===== src/rtl/mcdt_arbiter_if.sv =====
// rtl/mcdt_arbiter_if.sv - slave FIFO and formatter signal bundle for mcdt_arbiter
// master is the arbiter's view; slave is the view of the FIFOs and formatter around it.
interface mcdt_arbiter_if #(
  parameter int DW = 32
);
  logic          slv0_req_i;
  logic          slv1_req_i;
  logic          slv2_req_i;
  logic          slv0_val_i;
  logic          slv1_val_i;
  logic          slv2_val_i;
  logic [DW-1:0] slv0_data_i;
  logic [DW-1:0] slv1_data_i;
  logic [DW-1:0] slv2_data_i;
  logic          a2s0_ack_o;
  logic          a2s1_ack_o;
  logic          a2s2_ack_o;
  logic          f2a_ready_i;
  logic          a2f_val_o;
  logic [DW-1:0] a2f_data_o;
  logic [1:0]    a2f_id_o;
  logic          a2f_busy_o;

  modport master (
    input  slv0_req_i, slv1_req_i, slv2_req_i,
    input  slv0_val_i, slv1_val_i, slv2_val_i,
    input  slv0_data_i, slv1_data_i, slv2_data_i,
    input  f2a_ready_i,
    output a2s0_ack_o, a2s1_ack_o, a2s2_ack_o,
    output a2f_val_o, a2f_data_o, a2f_id_o, a2f_busy_o
  );

  modport slave (
    output slv0_req_i, slv1_req_i, slv2_req_i,
    output slv0_val_i, slv1_val_i, slv2_val_i,
    output slv0_data_i, slv1_data_i, slv2_data_i,
    output f2a_ready_i,
    input  a2s0_ack_o, a2s1_ack_o, a2s2_ack_o,
    input  a2f_val_o, a2f_data_o, a2f_id_o, a2f_busy_o
  );
endinterface


===== src/rtl/mcdt_arbiter.sv =====
// rtl/mcdt_arbiter.sv - three-channel priority/round-robin burst arbiter toward the packet formatter
// Optional WAIT timeout with sticky err_o is enabled by defining MCDT_ARB_TIMEOUT_EN.
module mcdt_arbiter #(
  parameter int DW        = 32,
  parameter int BURST_LEN = 4
) (
  input  logic           clk_i,
  input  logic           rstn_i,
  input  logic [2:0]     cfg_en_i,
  input  logic [5:0]     cfg_prio_i,
  mcdt_arbiter_if.master bus
`ifdef MCDT_ARB_TIMEOUT_EN
  ,
  output logic           err_o
`endif
);

  typedef enum logic [1:0] {IDLE, ACK, WAIT, OUT} state_t;

  localparam logic [3:0] BURST_MAX = 4'(BURST_LEN);

  state_t        state, state_nxt;
  logic [1:0]    win, win_nxt;
  logic [1:0]    last, last_nxt;
  logic [3:0]    cnt, cnt_nxt;
  logic          val_q, val_nxt;
  logic [DW-1:0] data_q, data_nxt;
  logic [1:0]    id_q, id_nxt;

  logic [2:0]    req;
  logic [2:0]    val;
  logic [2:0]    elig;
  logic [DW-1:0] slv_data [3];
  logic [1:0]    pick;
  logic          found;

`ifdef MCDT_ARB_TIMEOUT_EN
  logic [2:0]    to_cnt, to_nxt;
  logic          err_q, err_nxt;
`endif

  assign req         = {bus.slv2_req_i, bus.slv1_req_i, bus.slv0_req_i};
  assign val         = {bus.slv2_val_i, bus.slv1_val_i, bus.slv0_val_i};
  assign slv_data[0] = bus.slv0_data_i;
  assign slv_data[1] = bus.slv1_data_i;
  assign slv_data[2] = bus.slv2_data_i;
  assign elig        = req & cfg_en_i;

  // Scan channels starting just after the last grant; strict '<' keeps the
  // first channel in round-robin order among those sharing the best priority.
  always_comb begin
    logic [2:0] idx;
    logic [1:0] ch;
    logic [1:0] p;
    logic [1:0] best;
    found = 1'b0;
    pick  = 2'd0;
    best  = 2'd3;
    idx   = 3'd0;
    ch    = 2'd0;
    p     = 2'd0;
    for (int k = 1; k <= 3; k++) begin
      idx = {1'b0, last} + 3'(k);
      if (idx >= 3'd3) idx = idx - 3'd3;
      ch = idx[1:0];
      p  = cfg_prio_i[{ch, 1'b0} +: 2];
      if (elig[ch] && (!found || p < best)) begin
        found = 1'b1;
        pick  = ch;
        best  = p;
      end
    end
  end

  always_ff @(posedge clk_i or negedge rstn_i) begin
    if (!rstn_i) begin
      state  <= IDLE;
      win    <= 2'd0;
      last   <= 2'd2;
      cnt    <= 4'd0;
      val_q  <= 1'b0;
      data_q <= '0;
      id_q   <= 2'd0;
`ifdef MCDT_ARB_TIMEOUT_EN
      to_cnt <= 3'd0;
      err_q  <= 1'b0;
`endif
    end else begin
      state  <= state_nxt;
      win    <= win_nxt;
      last   <= last_nxt;
      cnt    <= cnt_nxt;
      val_q  <= val_nxt;
      data_q <= data_nxt;
      id_q   <= id_nxt;
`ifdef MCDT_ARB_TIMEOUT_EN
      to_cnt <= to_nxt;
      err_q  <= err_nxt;
`endif
    end
  end

  // Configuration is only consulted while IDLE, so reprogramming mid-burst
  // takes effect at the next arbitration.
  always_comb begin
    state_nxt = state;
    win_nxt   = win;
    last_nxt  = last;
    cnt_nxt   = cnt;
    val_nxt   = val_q;
    data_nxt  = data_q;
    id_nxt    = id_q;
`ifdef MCDT_ARB_TIMEOUT_EN
    to_nxt    = to_cnt;
    err_nxt   = err_q;
`endif
    case (state)
      IDLE: begin
        if (found) begin
          win_nxt   = pick;
          cnt_nxt   = 4'd0;
          state_nxt = ACK;
        end
      end
      ACK: begin
`ifdef MCDT_ARB_TIMEOUT_EN
        to_nxt    = 3'd0;
`endif
        state_nxt = WAIT;
      end
      WAIT: begin
        if (val[win]) begin
          data_nxt  = slv_data[win];
          id_nxt    = win;
          val_nxt   = 1'b1;
          state_nxt = OUT;
        end
`ifdef MCDT_ARB_TIMEOUT_EN
        else if (to_cnt == 3'd3) begin
          last_nxt  = win;
          err_nxt   = 1'b1;
          state_nxt = IDLE;
        end else begin
          to_nxt    = to_cnt + 3'd1;
        end
`endif
      end
      OUT: begin
        if (val_q && bus.f2a_ready_i) begin
          val_nxt = 1'b0;
          cnt_nxt = cnt + 4'd1;
          if (cnt_nxt < BURST_MAX && req[win]) begin
            state_nxt = ACK;
          end else begin
            last_nxt  = win;
            state_nxt = IDLE;
          end
        end
      end
      default: state_nxt = IDLE;
    endcase
  end

  assign bus.a2s0_ack_o = (state == ACK) && (win == 2'd0);
  assign bus.a2s1_ack_o = (state == ACK) && (win == 2'd1);
  assign bus.a2s2_ack_o = (state == ACK) && (win == 2'd2);
  assign bus.a2f_val_o  = val_q;
  assign bus.a2f_data_o = data_q;
  assign bus.a2f_id_o   = id_q;
  assign bus.a2f_busy_o = (state != IDLE);

`ifdef MCDT_ARB_TIMEOUT_EN
  assign err_o = err_q;
`endif

endmodule


===== src/flat_wrapper.sv =====
// flat-port wrapper written by rule: the top's interface ports become plain ports
module mcdt_arbiter_flat 
#(
  parameter int DW        = 32,
  parameter int BURST_LEN = 4
)
  (clk_i, rstn_i, cfg_en_i, cfg_prio_i, bus_slv0_req_i, bus_slv1_req_i, bus_slv2_req_i, bus_slv0_val_i, bus_slv1_val_i, bus_slv2_val_i, bus_slv0_data_i, bus_slv1_data_i, bus_slv2_data_i, bus_f2a_ready_i, bus_a2s0_ack_o, bus_a2s1_ack_o, bus_a2s2_ack_o, bus_a2f_val_o, bus_a2f_data_o, bus_a2f_id_o, bus_a2f_busy_o);
  mcdt_arbiter_if #(.DW(DW)) bus_i ();
  input  logic clk_i;
  input  logic rstn_i;
  input  logic [2:0] cfg_en_i;
  input  logic [5:0] cfg_prio_i;
  input wire logic [$bits(bus_i.slv0_req_i)-1:0] bus_slv0_req_i;
  input wire logic [$bits(bus_i.slv1_req_i)-1:0] bus_slv1_req_i;
  input wire logic [$bits(bus_i.slv2_req_i)-1:0] bus_slv2_req_i;
  input wire logic [$bits(bus_i.slv0_val_i)-1:0] bus_slv0_val_i;
  input wire logic [$bits(bus_i.slv1_val_i)-1:0] bus_slv1_val_i;
  input wire logic [$bits(bus_i.slv2_val_i)-1:0] bus_slv2_val_i;
  input wire logic [$bits(bus_i.slv0_data_i)-1:0] bus_slv0_data_i;
  input wire logic [$bits(bus_i.slv1_data_i)-1:0] bus_slv1_data_i;
  input wire logic [$bits(bus_i.slv2_data_i)-1:0] bus_slv2_data_i;
  input wire logic [$bits(bus_i.f2a_ready_i)-1:0] bus_f2a_ready_i;
  output wire logic [$bits(bus_i.a2s0_ack_o)-1:0] bus_a2s0_ack_o;
  output wire logic [$bits(bus_i.a2s1_ack_o)-1:0] bus_a2s1_ack_o;
  output wire logic [$bits(bus_i.a2s2_ack_o)-1:0] bus_a2s2_ack_o;
  output wire logic [$bits(bus_i.a2f_val_o)-1:0] bus_a2f_val_o;
  output wire logic [$bits(bus_i.a2f_data_o)-1:0] bus_a2f_data_o;
  output wire logic [$bits(bus_i.a2f_id_o)-1:0] bus_a2f_id_o;
  output wire logic [$bits(bus_i.a2f_busy_o)-1:0] bus_a2f_busy_o;
  assign bus_i.slv0_req_i = bus_slv0_req_i;
  assign bus_i.slv1_req_i = bus_slv1_req_i;
  assign bus_i.slv2_req_i = bus_slv2_req_i;
  assign bus_i.slv0_val_i = bus_slv0_val_i;
  assign bus_i.slv1_val_i = bus_slv1_val_i;
  assign bus_i.slv2_val_i = bus_slv2_val_i;
  assign bus_i.slv0_data_i = bus_slv0_data_i;
  assign bus_i.slv1_data_i = bus_slv1_data_i;
  assign bus_i.slv2_data_i = bus_slv2_data_i;
  assign bus_i.f2a_ready_i = bus_f2a_ready_i;
  assign bus_a2s0_ack_o = bus_i.a2s0_ack_o;
  assign bus_a2s1_ack_o = bus_i.a2s1_ack_o;
  assign bus_a2s2_ack_o = bus_i.a2s2_ack_o;
  assign bus_a2f_val_o = bus_i.a2f_val_o;
  assign bus_a2f_data_o = bus_i.a2f_data_o;
  assign bus_a2f_id_o = bus_i.a2f_id_o;
  assign bus_a2f_busy_o = bus_i.a2f_busy_o;
  mcdt_arbiter #(.DW(DW), .BURST_LEN(BURST_LEN)) u_core (.clk_i(clk_i), .rstn_i(rstn_i), .cfg_en_i(cfg_en_i), .cfg_prio_i(cfg_prio_i), .bus(bus_i));
endmodule

===== config.mk =====
export PLATFORM = ihp-sg13g2
export DESIGN_NAME = mcdt_arbiter_flat
export DESIGN_NICKNAME = d
export VERILOG_FILES = /design/src/rtl/mcdt_arbiter_if.sv /design/src/rtl/mcdt_arbiter.sv /design/src/flat_wrapper.sv
export SDC_FILE = /design/constraint.sdc
export NUM_CORES = 1
export LEC_CHECK = 0
export BUFFER_PORTS_ARGS = -buffer_cell sg13g2_buf_4
export CAP_MARGIN = 10
export CORE_MARGIN = 22
export CORE_UTILIZATION = 49
export DETAILED_ROUTE_END_ITERATION = 16
export PLACE_DENSITY_LB_ADDON = 0.3
export SLEW_MARGIN = 20
export SYNTH_ARGS = -nofsm -noshare
export SYNTH_HDL_FRONTEND = slang
export SYNTH_SLANG_ARGS = --single-unit

===== constraint.sdc =====
create_clock -name clk_i -period 4 [get_ports clk_i]
set_input_delay 0.2 -clock clk_i [delete_from_list [all_inputs] [get_ports clk_i]]
set_output_delay 0.2 -clock clk_i [all_outputs]
set_load 0.02 [all_outputs]

==> impl_metrics.tcl, run 1 <==
set metrics [dict create \
    drtIter0Drc 194 \
    nFillCells 507 \
    power.total_mw 2.41 \
    period_share 0.484 \
    ant_nets 0 \
    holdWs_ns 0.165 \
    tns_ns 0 \
    place_ws_ns 2.10 \
    critPathRequiredTime_ns 4.09 \
    routabilityCongestion 0.604 \
    rsz0062_at_grt "false" \
    grt_overflow_total 0 \
    max-vdd-ir-drop_v 0.00319 \
    multi_input_area_um2 2810 \
    utilization 0.725 \
    worst_setup_path_end_kind "register" \
    synth_nets 452 \
    numCtsBuffers 9 \
    postCtsSetupRepairBufs 0 \
    clk_transition_reported_paths_ns 0.05 \
    r2r-start "u_core.win[1]" \
    ctsHoldBuffers 0 \
    ios 153 \
    die_h_um 148 \
    tightest_slew_ns 0.330 \
    root_buffer "buf_4" \
    yosys_warnings 1 \
    nets 624 \
    cts_htree_levels 3 \
    ys_types 27 \
    final.setup.worst_slack_ns 2.06 \
    hold_violations 0 \
    clock_skew_ns 0.00477 \
    synth_top_cell_by_area "dfrbpq_1" \
    yosysTopAreaCellShare 0.414 \
    path_class "reg2reg" \
    slew_headroom 0.868 \
    wl_mm 15.2 \
    wl_per_cell_um 29.6 \
    antenna_found_initial 0 \
    hold_path.class "in2async" \
    via_per_inst 6.04 \
    syn_area_per_cell_um2 15.7 \
    reg2reg_slack_ns 2.06 \
    ys_seq_elements 45 \
    synthTopCellsByArea "dfrbpq_1, mux2_1, a22oi_1, a21oi_1, nor2_1" \
    vias 3087 \
    setup_violations 0 \
    tap_cells 0 \
    io_buffers 152 \
    core_um2 10600 \
    cts.sink_count 45 \
    antennaDiodeCount 0 \
    grt_pass1_wl_mm 22.7 \
    dieArea_um2 22000 \
    arrival_ns 2.03 \
    fmax_ghz 0.517 \
    clock_latency_ns 0.22 \
    syn2layout_area_growth_pct 44.2 \
    critPathMaxFanout 8 \
    power_density_nw_per_um2 314 \
    syn_area_um2 5320 \
    drv_fanout 0 \
    die_w_um 148 \
    initial_core_util 0.503 \
    drive_gt1_frac 0.319 \
    maxCapViolCount 0 \
    p_leak_nw 245 \
    critPathLaunch "u_core.win[1]" \
    rows 27 \
    ys_seq_area_frac 0.414 \
    status "finished clean" \
    cts_buffer_depth 2 \
    netlist_instances 338 \
    grt_max_degree 9 \
    grt_pass1_vias 3176 \
    regArea_um2 2200 \
    cts_tree "done" \
    grt_usage 0.0937 \
    drtPass1Iterations 4 \
    critPathLaunchType "register" \
    drv_slew 0 \
    drcViolationCount 0 \
    cts_resized 0 \
    min_period_ns 1.94 \
    dp.final_hpwl_mm 13.2 \
]
layout by cell type, fill, tap and decap left out, types with 4 or more instances in the layout:
cell,synthesis,layout
a22oi_1,40,40
nand2_1,14,14
nor2b_1,8,8
dfrbpq_1,45,45
or2_1,6,6
nand2b_1,4,4
a221oi_1,6,6
buf_1,16,36
and2_1,11,11
a21oi_1,38,38
nor3_1,8,8
nor2_1,38,38
mux2_1,45,45
buf_4,1,161
inv_1,8,11
a21o_1,6,6
nand3_1,7,7
o21ai_1,20,20
Yosys cell counts:
cell      number
nand4_1        1
nand2_1       14
buf_1         16
or4_1          1
and2_1        11
a21oi_1       38
nor2b_2        1
a221oi_1       6
nand2b_1       4
a21o_1         6
a22oi_1       40
nor2b_1        8
mux2_1        45
nor2_1        38
buf_2          7
o21ai_1       20
nand3_1        7
and4_1         1
inv_1          8
dfrbpq_1      45
buf_8          3
and3_1         1
or2_1          6
nor2_2         1
buf_4          1
xor2_1         1
nor3_1         8
critical path, stage by stage (launching register included):
cell      delay [ns]
dfrbpq_1        0.26
inv_1           0.08
nor2_1          0.28
a22oi_1         0.18
nor3_1          0.26
buf_1           0.23
buf_1           0.18
buf_1           0.19
nor2_1          0.07
a21oi_1         0.08
per-layer routing:
layer / GRT usage / wire [um] / up-vias / share of wire
Metal3: 0.142 / 6700 / 68 / 0.44
Metal1: - / - / 1605 / -
Metal4: 0.00192 / 472 / 0 / 0.031
Metal2: 0.244 / 7980 / 1414 / 0.53
Metal5: 0 / 0 / - / 0
power breakdown:
group / total (mW) / switching (mW) / internal [mW]
clock network: 0.181 / 0.0956 / 0.0849
registers: 1.01 / 0.0914 / 0.920
logic: 1.22 / 0.642 / 0.579
per-stage QoR:
step	cells	instance area, um2
2_1_floorplan	338	5320
3_3_place_gp	499	7520
3_5_place_dp	499	7520
4_1_cts	511	7670
5_1_grt	511	7670
6_report	511	7670
sequential cells by signal (all words and copies together) (netlist names):
name and cells:
u_core.state 2, u_core.last 2, u_core.cnt 4, u_core.bus.a2f_val_o 1, u_core.bus.a2f_data_o 32, u_core.win 2
u_core.bus.a2f_id_o 2
logic make-up (layout without fill, tap and decap cells):
logic type	Yosys count	count (layout)	synth area share
muxes	45	45	0.153
and+or+nand+nor	102	102	0.160
buffers and inverters	35	208	0.0580
xor gates and xnor gates	1	1	0.00273
DFF	45	45	0.414
AOI/OAI and AO/OA	110	110	0.211
worst paths after layout:
check                                       endpoint  depth (start not counted)
setup / recovery            u_core.bus.a2f_data_o[2]                          9
hold / removal                        u_core.last[1]                          1
setup reg to reg            u_core.bus.a2f_data_o[2]                          9
hold reg to reg            u_core.bus.a2f_data_o[13]                          2
max in group asynchronous  u_core.bus.a2f_data_o[19]                          3
min in group clk_i         u_core.bus.a2f_data_o[10]                          3
layout make-up:
cell class                 instances  share of cell area
multi-input combinational        258               0.366
timing repair buffer             188               0.322
sequential                        45               0.287
clock buffer                       9              0.0170
inverter                           8             0.00568
clock inverter                     3             0.00213
(Power assumes the default switching activity.)
==> run 2: changes to the inputs <==
--- a/config.mk
+++ b/config.mk
@@ -5,10 +5,11 @@
 export SDC_FILE = /design/constraint.sdc
 export NUM_CORES = 1
 export LEC_CHECK = 0
+export ABC_AREA = 1
 export BUFFER_PORTS_ARGS = -buffer_cell sg13g2_buf_4
 export CAP_MARGIN = 10
 export CORE_MARGIN = 22
-export CORE_UTILIZATION = 49
+export CORE_UTILIZATION = 48
 export DETAILED_ROUTE_END_ITERATION = 16
 export PLACE_DENSITY_LB_ADDON = 0.3
 export SLEW_MARGIN = 20
==> constraint.sdc (replaced) <==
create_clock -name clk_i -period 1.8 [get_ports clk_i]
set_input_delay 0.09 -clock clk_i [delete_from_list [all_inputs] [get_ports clk_i]]
set_output_delay 0.09 -clock clk_i [all_outputs]
set_load 0.02 [all_outputs]
==> run 2 against run 1 <==
Against the previous run: clock skew decreased by 0.0018 ns; non-clock buffer count grew 1; via count shrank 1.8%; core utilization is 1.8 points higher; final cell count rose by 3.3%; maximum frequency is 20% higher; synthesized cell count up 2.4%; synthesized area shrank 5.8%; register-to-register slack got worse by 1.9 ns; highest routed layer unchanged; routed wire length decreased by 5.8%.
==> impl_metrics.tcl, run 2 <==
set metrics [dict create \
    status "finished clean" \
    via_per_inst 5.74 \
    ios 153 \
    p_sw_mw 1.79 \
    grt_use_metal3 0.142 \
    synth_common_cells "nand2_1, dfrbpq_1, o21ai_1" \
    clock_latency_ns 0.22 \
    synthTopCellsByArea "dfrbpq_1, nand2_1, a221oi_1, o21ai_1, and2_1" \
    critPathMaxFanout 7 \
    holdWs_ns 0.0712 \
    ys_seq_elements 45 \
    die_w_um 146 \
    clkPwrFrac 0.079 \
    utilization 0.743 \
    maxCapViolCount 0 \
    metal2_usage 0.229 \
    grt_max_degree 9 \
    synth_comb_area_leader "simple AND/OR/NAND/NOR gates" \
    cts_buffer_depth 2 \
    drv_slew 0 \
    setup_violations 0 \
    grt_usage 0.0903 \
    yosys.area_share.simple 0.293 \
    busiest_layer "Metal2" \
    cts_tree "done" \
    yosys_warnings 1 \
    wl_mm 14.3 \
    routabilityCongestion 0.620 \
    min_period_ns 1.61 \
    critPathRequiredTime_ns 1.91 \
    syn_area_per_cell_um2 14.5 \
    grt_overflow_total 0 \
    wl_per_cell_um 27.0 \
    ant_nets 0 \
    ys_types 24 \
    postCtsSetupRepairBufs 0 \
    drcViolationCount 0 \
    core_um2 10000 \
    regArea_um2 2210 \
    reg2reg_slack_ns 0.19 \
    synth_xor_area_frac 0.0116 \
    synth.mux.area_fraction 0 \
    clk_transition_reported_paths_ns 0.04 \
    yosysMostFrequentCell "nand2_1" \
    p_comb_frac 0.490 \
    arrival_ns 1.71 \
    power_density_nw_per_um2 677 \
    antenna_found_initial 0 \
    hold_path.class "in2async" \
    drtPass1Iterations 4 \
    io_buffers 152 \
    rr_endpoint "u_core.win[0]" \
    syn_area_um2 5010 \
    largest_reg_flops 32 \
    slew_headroom 0.857 \
    vias 3031 \
    max-vdd-ir-drop_v 0.00998 \
    ys_seq_area_frac 0.440 \
    p_leak_nw 225 \
    rsz0062_at_grt "false" \
    rows 26 \
    cts.sink_count 45 \
    dpl_cell_area_um2 7280 \
    mostFrequentLayoutCell "buf_4" \
    r2r-start "u_core.last[1]" \
    root_buffer "buf_4" \
    hold_violations 0 \
    numCtsBuffers 9 \
    dp.final_hpwl_mm 12.6 \
    p_int_mw 3.24 \
    fmax_ghz 0.622 \
    finalNonFillerCells 528 \
    worst_setup_path_end_kind "register" \
    drive_gt1_frac 0.362 \
    ys.flop_type "dfrbpq_1" \
    use_metal4 0.000649 \
    path_class "reg2reg" \
    multi_input_area_um2 2470 \
    period_share 0.893 \
    die_h_um 146 \
    seq_power_share 0.431 \
    antennaDiodeCount 0 \
    drtIter0Drc 195 \
    yosysTopAreaCellShare 0.440 \
    synth_nets 460 \
    tns_ns 0 \
    grt_pass1_wl_mm 21.7 \
    netlist_instances 346 \
    p_sw_frac 0.356 \
    cts_htree_levels 3 \
    synth-compound-area-share 0.189 \
    nFillCells 465 \
    synth_top_cell_by_area "dfrbpq_1" \
    initial_core_util 0.501 \
    syn2layout_area_growth_pct 48.3 \
    most-common-layout-cells "buf_4, nand2_1, dfrbpq_1" \
    reg2reg_depth 16 \
    placed_cells 516 \
    dieArea_um2 21400 \
    tap_cells 0 \
    design_area_um2 7430 \
    drv_fanout 0 \
    critPathLaunchType "register" \
    clock_skew_ns 0.00299 \
    tightest_slew_ns 0.360 \
    nets 641 \
    grt_pass1_vias 3136 \
]
## run 2: per-stage QoR
| stage | worst slack (ns) | total power, mW |
|---|---|---|
| floorplan | 0.472 | 3.68 |
| global placement | 0.288 | 4.55 |
| detailed placement | 0.156 | 4.64 |
| CTS | 0.131 | 5.04 |
| global route | 0.00887 | 5.37 |
| finish | 0.192 | 5.03 |
## run 2: worst max-delay path by stage
| stage | slack [ns] | startpoint | endpoint |
|---|---|---|---|
| 2_1_floorplan | 0.47 | u_core.last[0] | u_core.win[0] |
| 3_3_place_gp | 0.29 | u_core.last[0] | u_core.win[1] |
| 3_5_place_dp | 0.16 | u_core.last[0] | u_core.win[0] |
| 4_1_cts | 0.13 | u_core.last[0] | u_core.win[0] |
| 5_1_grt | 0.009 | u_core.last[1] | u_core.win[0] |
| 6_report | 0.19 | u_core.last[1] | u_core.win[0] |
## run 2: kinds of logic after synthesis
kind of cell / count (synthesis)
AO/OA/AOI/OAI: 83
XOR/XNOR: 4
AND/OR/NAND/NOR: 174
flip-flops: 45
buffers and inverters: 40
## run 2: power by group through the flow
| stage | clock network (mW) | logic (mW) | registers [mW] |
|---|---|---|---|
| 6_report | 0.396 | 2.46 | 2.17 |
| 3_5_place_dp | 0 | 2.46 | 2.18 |
| 2_1_floorplan | 0 | 1.37 | 2.31 |
| 5_1_grt | 0.438 | 2.73 | 2.20 |
| 4_1_cts | 0.401 | 2.47 | 2.17 |
| 3_3_place_gp | 0 | 2.39 | 2.16 |
## run 2: worst max-delay path, stage by stage, from the launching register on
cell and delay, ns:
dfrbpq_2 0.26, buf_1 0.15, xor2_1 0.20, nand2_2 0.10, nand2_2 0.08, nand2_2 0.08
nor2b_1 0.08, nor2b_2 0.07, nand2_2 0.07, nand2_2 0.06, nand3_1 0.05, nand2_2 0.06
nand2_2 0.05, nand2_2 0.05, nand2_1 0.04, nand3_1 0.08, nand2_1 0.04
## run 2: per-layer routing
layer | part of all wire | wire length, um | vias up
Metal1 | - | - | 1585
Metal2 | 0.52 | 7490 | 1373
Metal3 | 0.45 | 6360 | 73
Metal4 | 0.030 | 422 | 0
Metal5 | 0 | 0 | -
## run 2: repair_timing
| action | in CTS | in global routing |
|---|---|---|
| endpoints found under the setup margin | 0 | 3 |
| resized for setup | 0 | 3 |
| hold buffers | 0 | 0 |
## run 2: cell type report
cell class                 count  share of cell area
timing repair buffer         189               0.334
clock inverter                 3             0.00220
inverter                      21              0.0161
clock buffer                   9              0.0176
multi-input combinational    261               0.333
sequential                    45               0.297
==> run 3: changes to the inputs <==
--- a/config.mk
+++ b/config.mk
@@ -11,6 +11,7 @@
 export CORE_MARGIN = 22
 export CORE_UTILIZATION = 48
 export DETAILED_ROUTE_END_ITERATION = 16
+export MAX_ROUTING_LAYER = Metal4
 export PLACE_DENSITY_LB_ADDON = 0.3
 export SLEW_MARGIN = 20
 export SYNTH_ARGS = -nofsm -noshare
==> run 3 against run 2 <==
Against the previous run: clock power hardly changed; design area stayed put; total power is 0.20% higher; setup slack better by 0.0011 ns; sequential power hardly changed; critical path depth stayed put; register-to-register slack hardly changed; non-clock buffer count stayed put; die area stayed put; worst hold slack worse by 0.0032 ns; flip-flop and latch count stayed put; highest routed layer unchanged.
==> impl_metrics.tcl, run 3 (synthesized netlist as in run 2, its figures left out) <==
set metrics [dict create \
    status "finished clean" \
    tap_cells 0 \
    drcViolationCount 0 \
    hold_violations 0 \
    grt_usage 0.126 \
    initial_core_util 0.501 \
    dieArea_um2 21400 \
    antenna_found_initial 0 \
    die_h_um 146 \
    power_density_nw_per_um2 678 \
    largest_reg_flops 32 \
    nets 641 \
    critPathMaxFanout 7 \
    metal4_length_um 262 \
    grt_pass1_wl_mm 21.7 \
    cts_tree "done" \
    tns_ns 0 \
    ant_nets 0 \
    postCtsSetupRepairBufs 0 \
    mostFrequentLayoutCell "buf_4" \
    drive_gt1_frac 0.362 \
    holdWs_ns 0.0680 \
    root_buffer "buf_4" \
    drtIter0Drc 211 \
    vias 3032 \
    worst_setup_path_end_kind "register" \
    grt_max_degree 9 \
    clock_latency_ns 0.23 \
    metal3_length_mm 6.37 \
    min_period_ns 1.61 \
    period_share 0.892 \
    rr_endpoint "u_core.win[0]" \
    reg2reg_slack_ns 0.19 \
    io_buffers 152 \
    clock_skew_ns 0.00251 \
    most-common-layout-cells "buf_4, nand2_1, dfrbpq_1" \
    via_per_inst 5.74 \
    cts_buffer_depth 2 \
    maxCapViolCount 0 \
    hold_path.class "in2async" \
    nFillCells 465 \
    slew_headroom 0.858 \
    r2r-start "u_core.last[1]" \
    max-vdd-ir-drop_v 0.00998 \
    antennaDiodeCount 0 \
    syn2layout_area_growth_pct 48.3 \
    rsz0062_at_grt "false" \
    wl_per_cell_um 27.1 \
    die_w_um 146 \
    drtPass1Iterations 4 \
    routabilityCongestion 0.782 \
    wl_mm 14.3 \
    drv_slew 0 \
    grt_overflow_total 0 \
    ios 153 \
    fmax_ghz 0.622 \
    arrival_ns 1.72 \
    metal2_length_mm 7.68 \
    p_leak_nw 225 \
    clk_transition_reported_paths_ns 0.04 \
    core_um2 10000 \
    grt_pass1_vias 3156 \
    critPathRequiredTime_ns 1.91 \
    rows 26 \
    cts.sink_count 45 \
    cts_htree_levels 3 \
    numCtsBuffers 9 \
    critPathLaunchType "register" \
    setup_violations 0 \
    reg2reg_depth 16 \
    drv_fanout 0 \
    tightest_slew_ns 0.357 \
    path_class "reg2reg" \
    dp.final_hpwl_mm 12.6 \
]
-- run 3: worst max path at each step --
stage	start	to	slack (ns)
after global routing	u_core.last[1]	u_core.win[0]	0.008
final	u_core.last[1]	u_core.win[0]	0.19
after detailed placement	u_core.last[0]	u_core.win[0]	0.16
after global placement	u_core.last[0]	u_core.win[1]	0.29
after floorplan	u_core.last[0]	u_core.win[0]	0.47
after CTS	u_core.last[0]	u_core.win[0]	0.13
-- run 3: area by class of cell --
class,count,area (um2),area share
inverter,21,120,0.0161
multi-input combinational,261,2470,0.333
clock buffer,9,131,0.0176
sequential,45,2210,0.297
timing repair buffer,189,2480,0.334
clock inverter,3,16.3,0.00220
-- run 3: where the power goes --
| group | internal [mW] | switching [mW] |
|---|---|---|
| Sequential | 1.98 | 0.191 |
| Clock | 0.189 | 0.209 |
| Combinational | 1.07 | 1.40 |
-- run 3: metal layers --
| layer | up-vias | share of wire | global-route usage |
|---|---|---|---|
| Metal3 | 74 | 0.44 | 0.142 |
| Metal4 | 0 | 0.018 | 0 |
| Metal2 | 1373 | 0.54 | 0.230 |
| Metal5 | - | 0 | - |
| Metal1 | 1585 | - | - |
-- run 3: per-stage QoR --
step	utilization	worst slack (ns)	power [mW]	cells	cell area, um2
final	0.743	0.194	5.04	528	7430
after global routing	0.743	0.00812	5.37	528	7430
after CTS	0.742	0.131	5.04	528	7420
after detailed placement	0.728	0.156	4.64	516	7280
after global placement	0.728	0.288	4.55	516	7280
after floorplan	-	0.472	3.68	346	5010
-- run 3: repair_timing --
item	in CTS	in global routing
hold endpoints to repair	0	0
endpoints found under the setup margin	0	3
resized for setup	0	3
hold buffers	0	0
-- run 3: worst max-delay path, cell delays in order (launching register included) --
cell	delay, ns
dfrbpq_2	0.26
buf_1	0.15
xor2_1	0.19
nand2_2	0.10
nand2_2	0.07
nand2_2	0.08
nor2b_1	0.08
nor2b_2	0.07
nand2_2	0.06
nand2_2	0.06
nand3_1	0.05
nand2_2	0.06
nand2_2	0.05
nand2_2	0.05
nand2_1	0.04
nand3_1	0.07
nand2_1	0.04
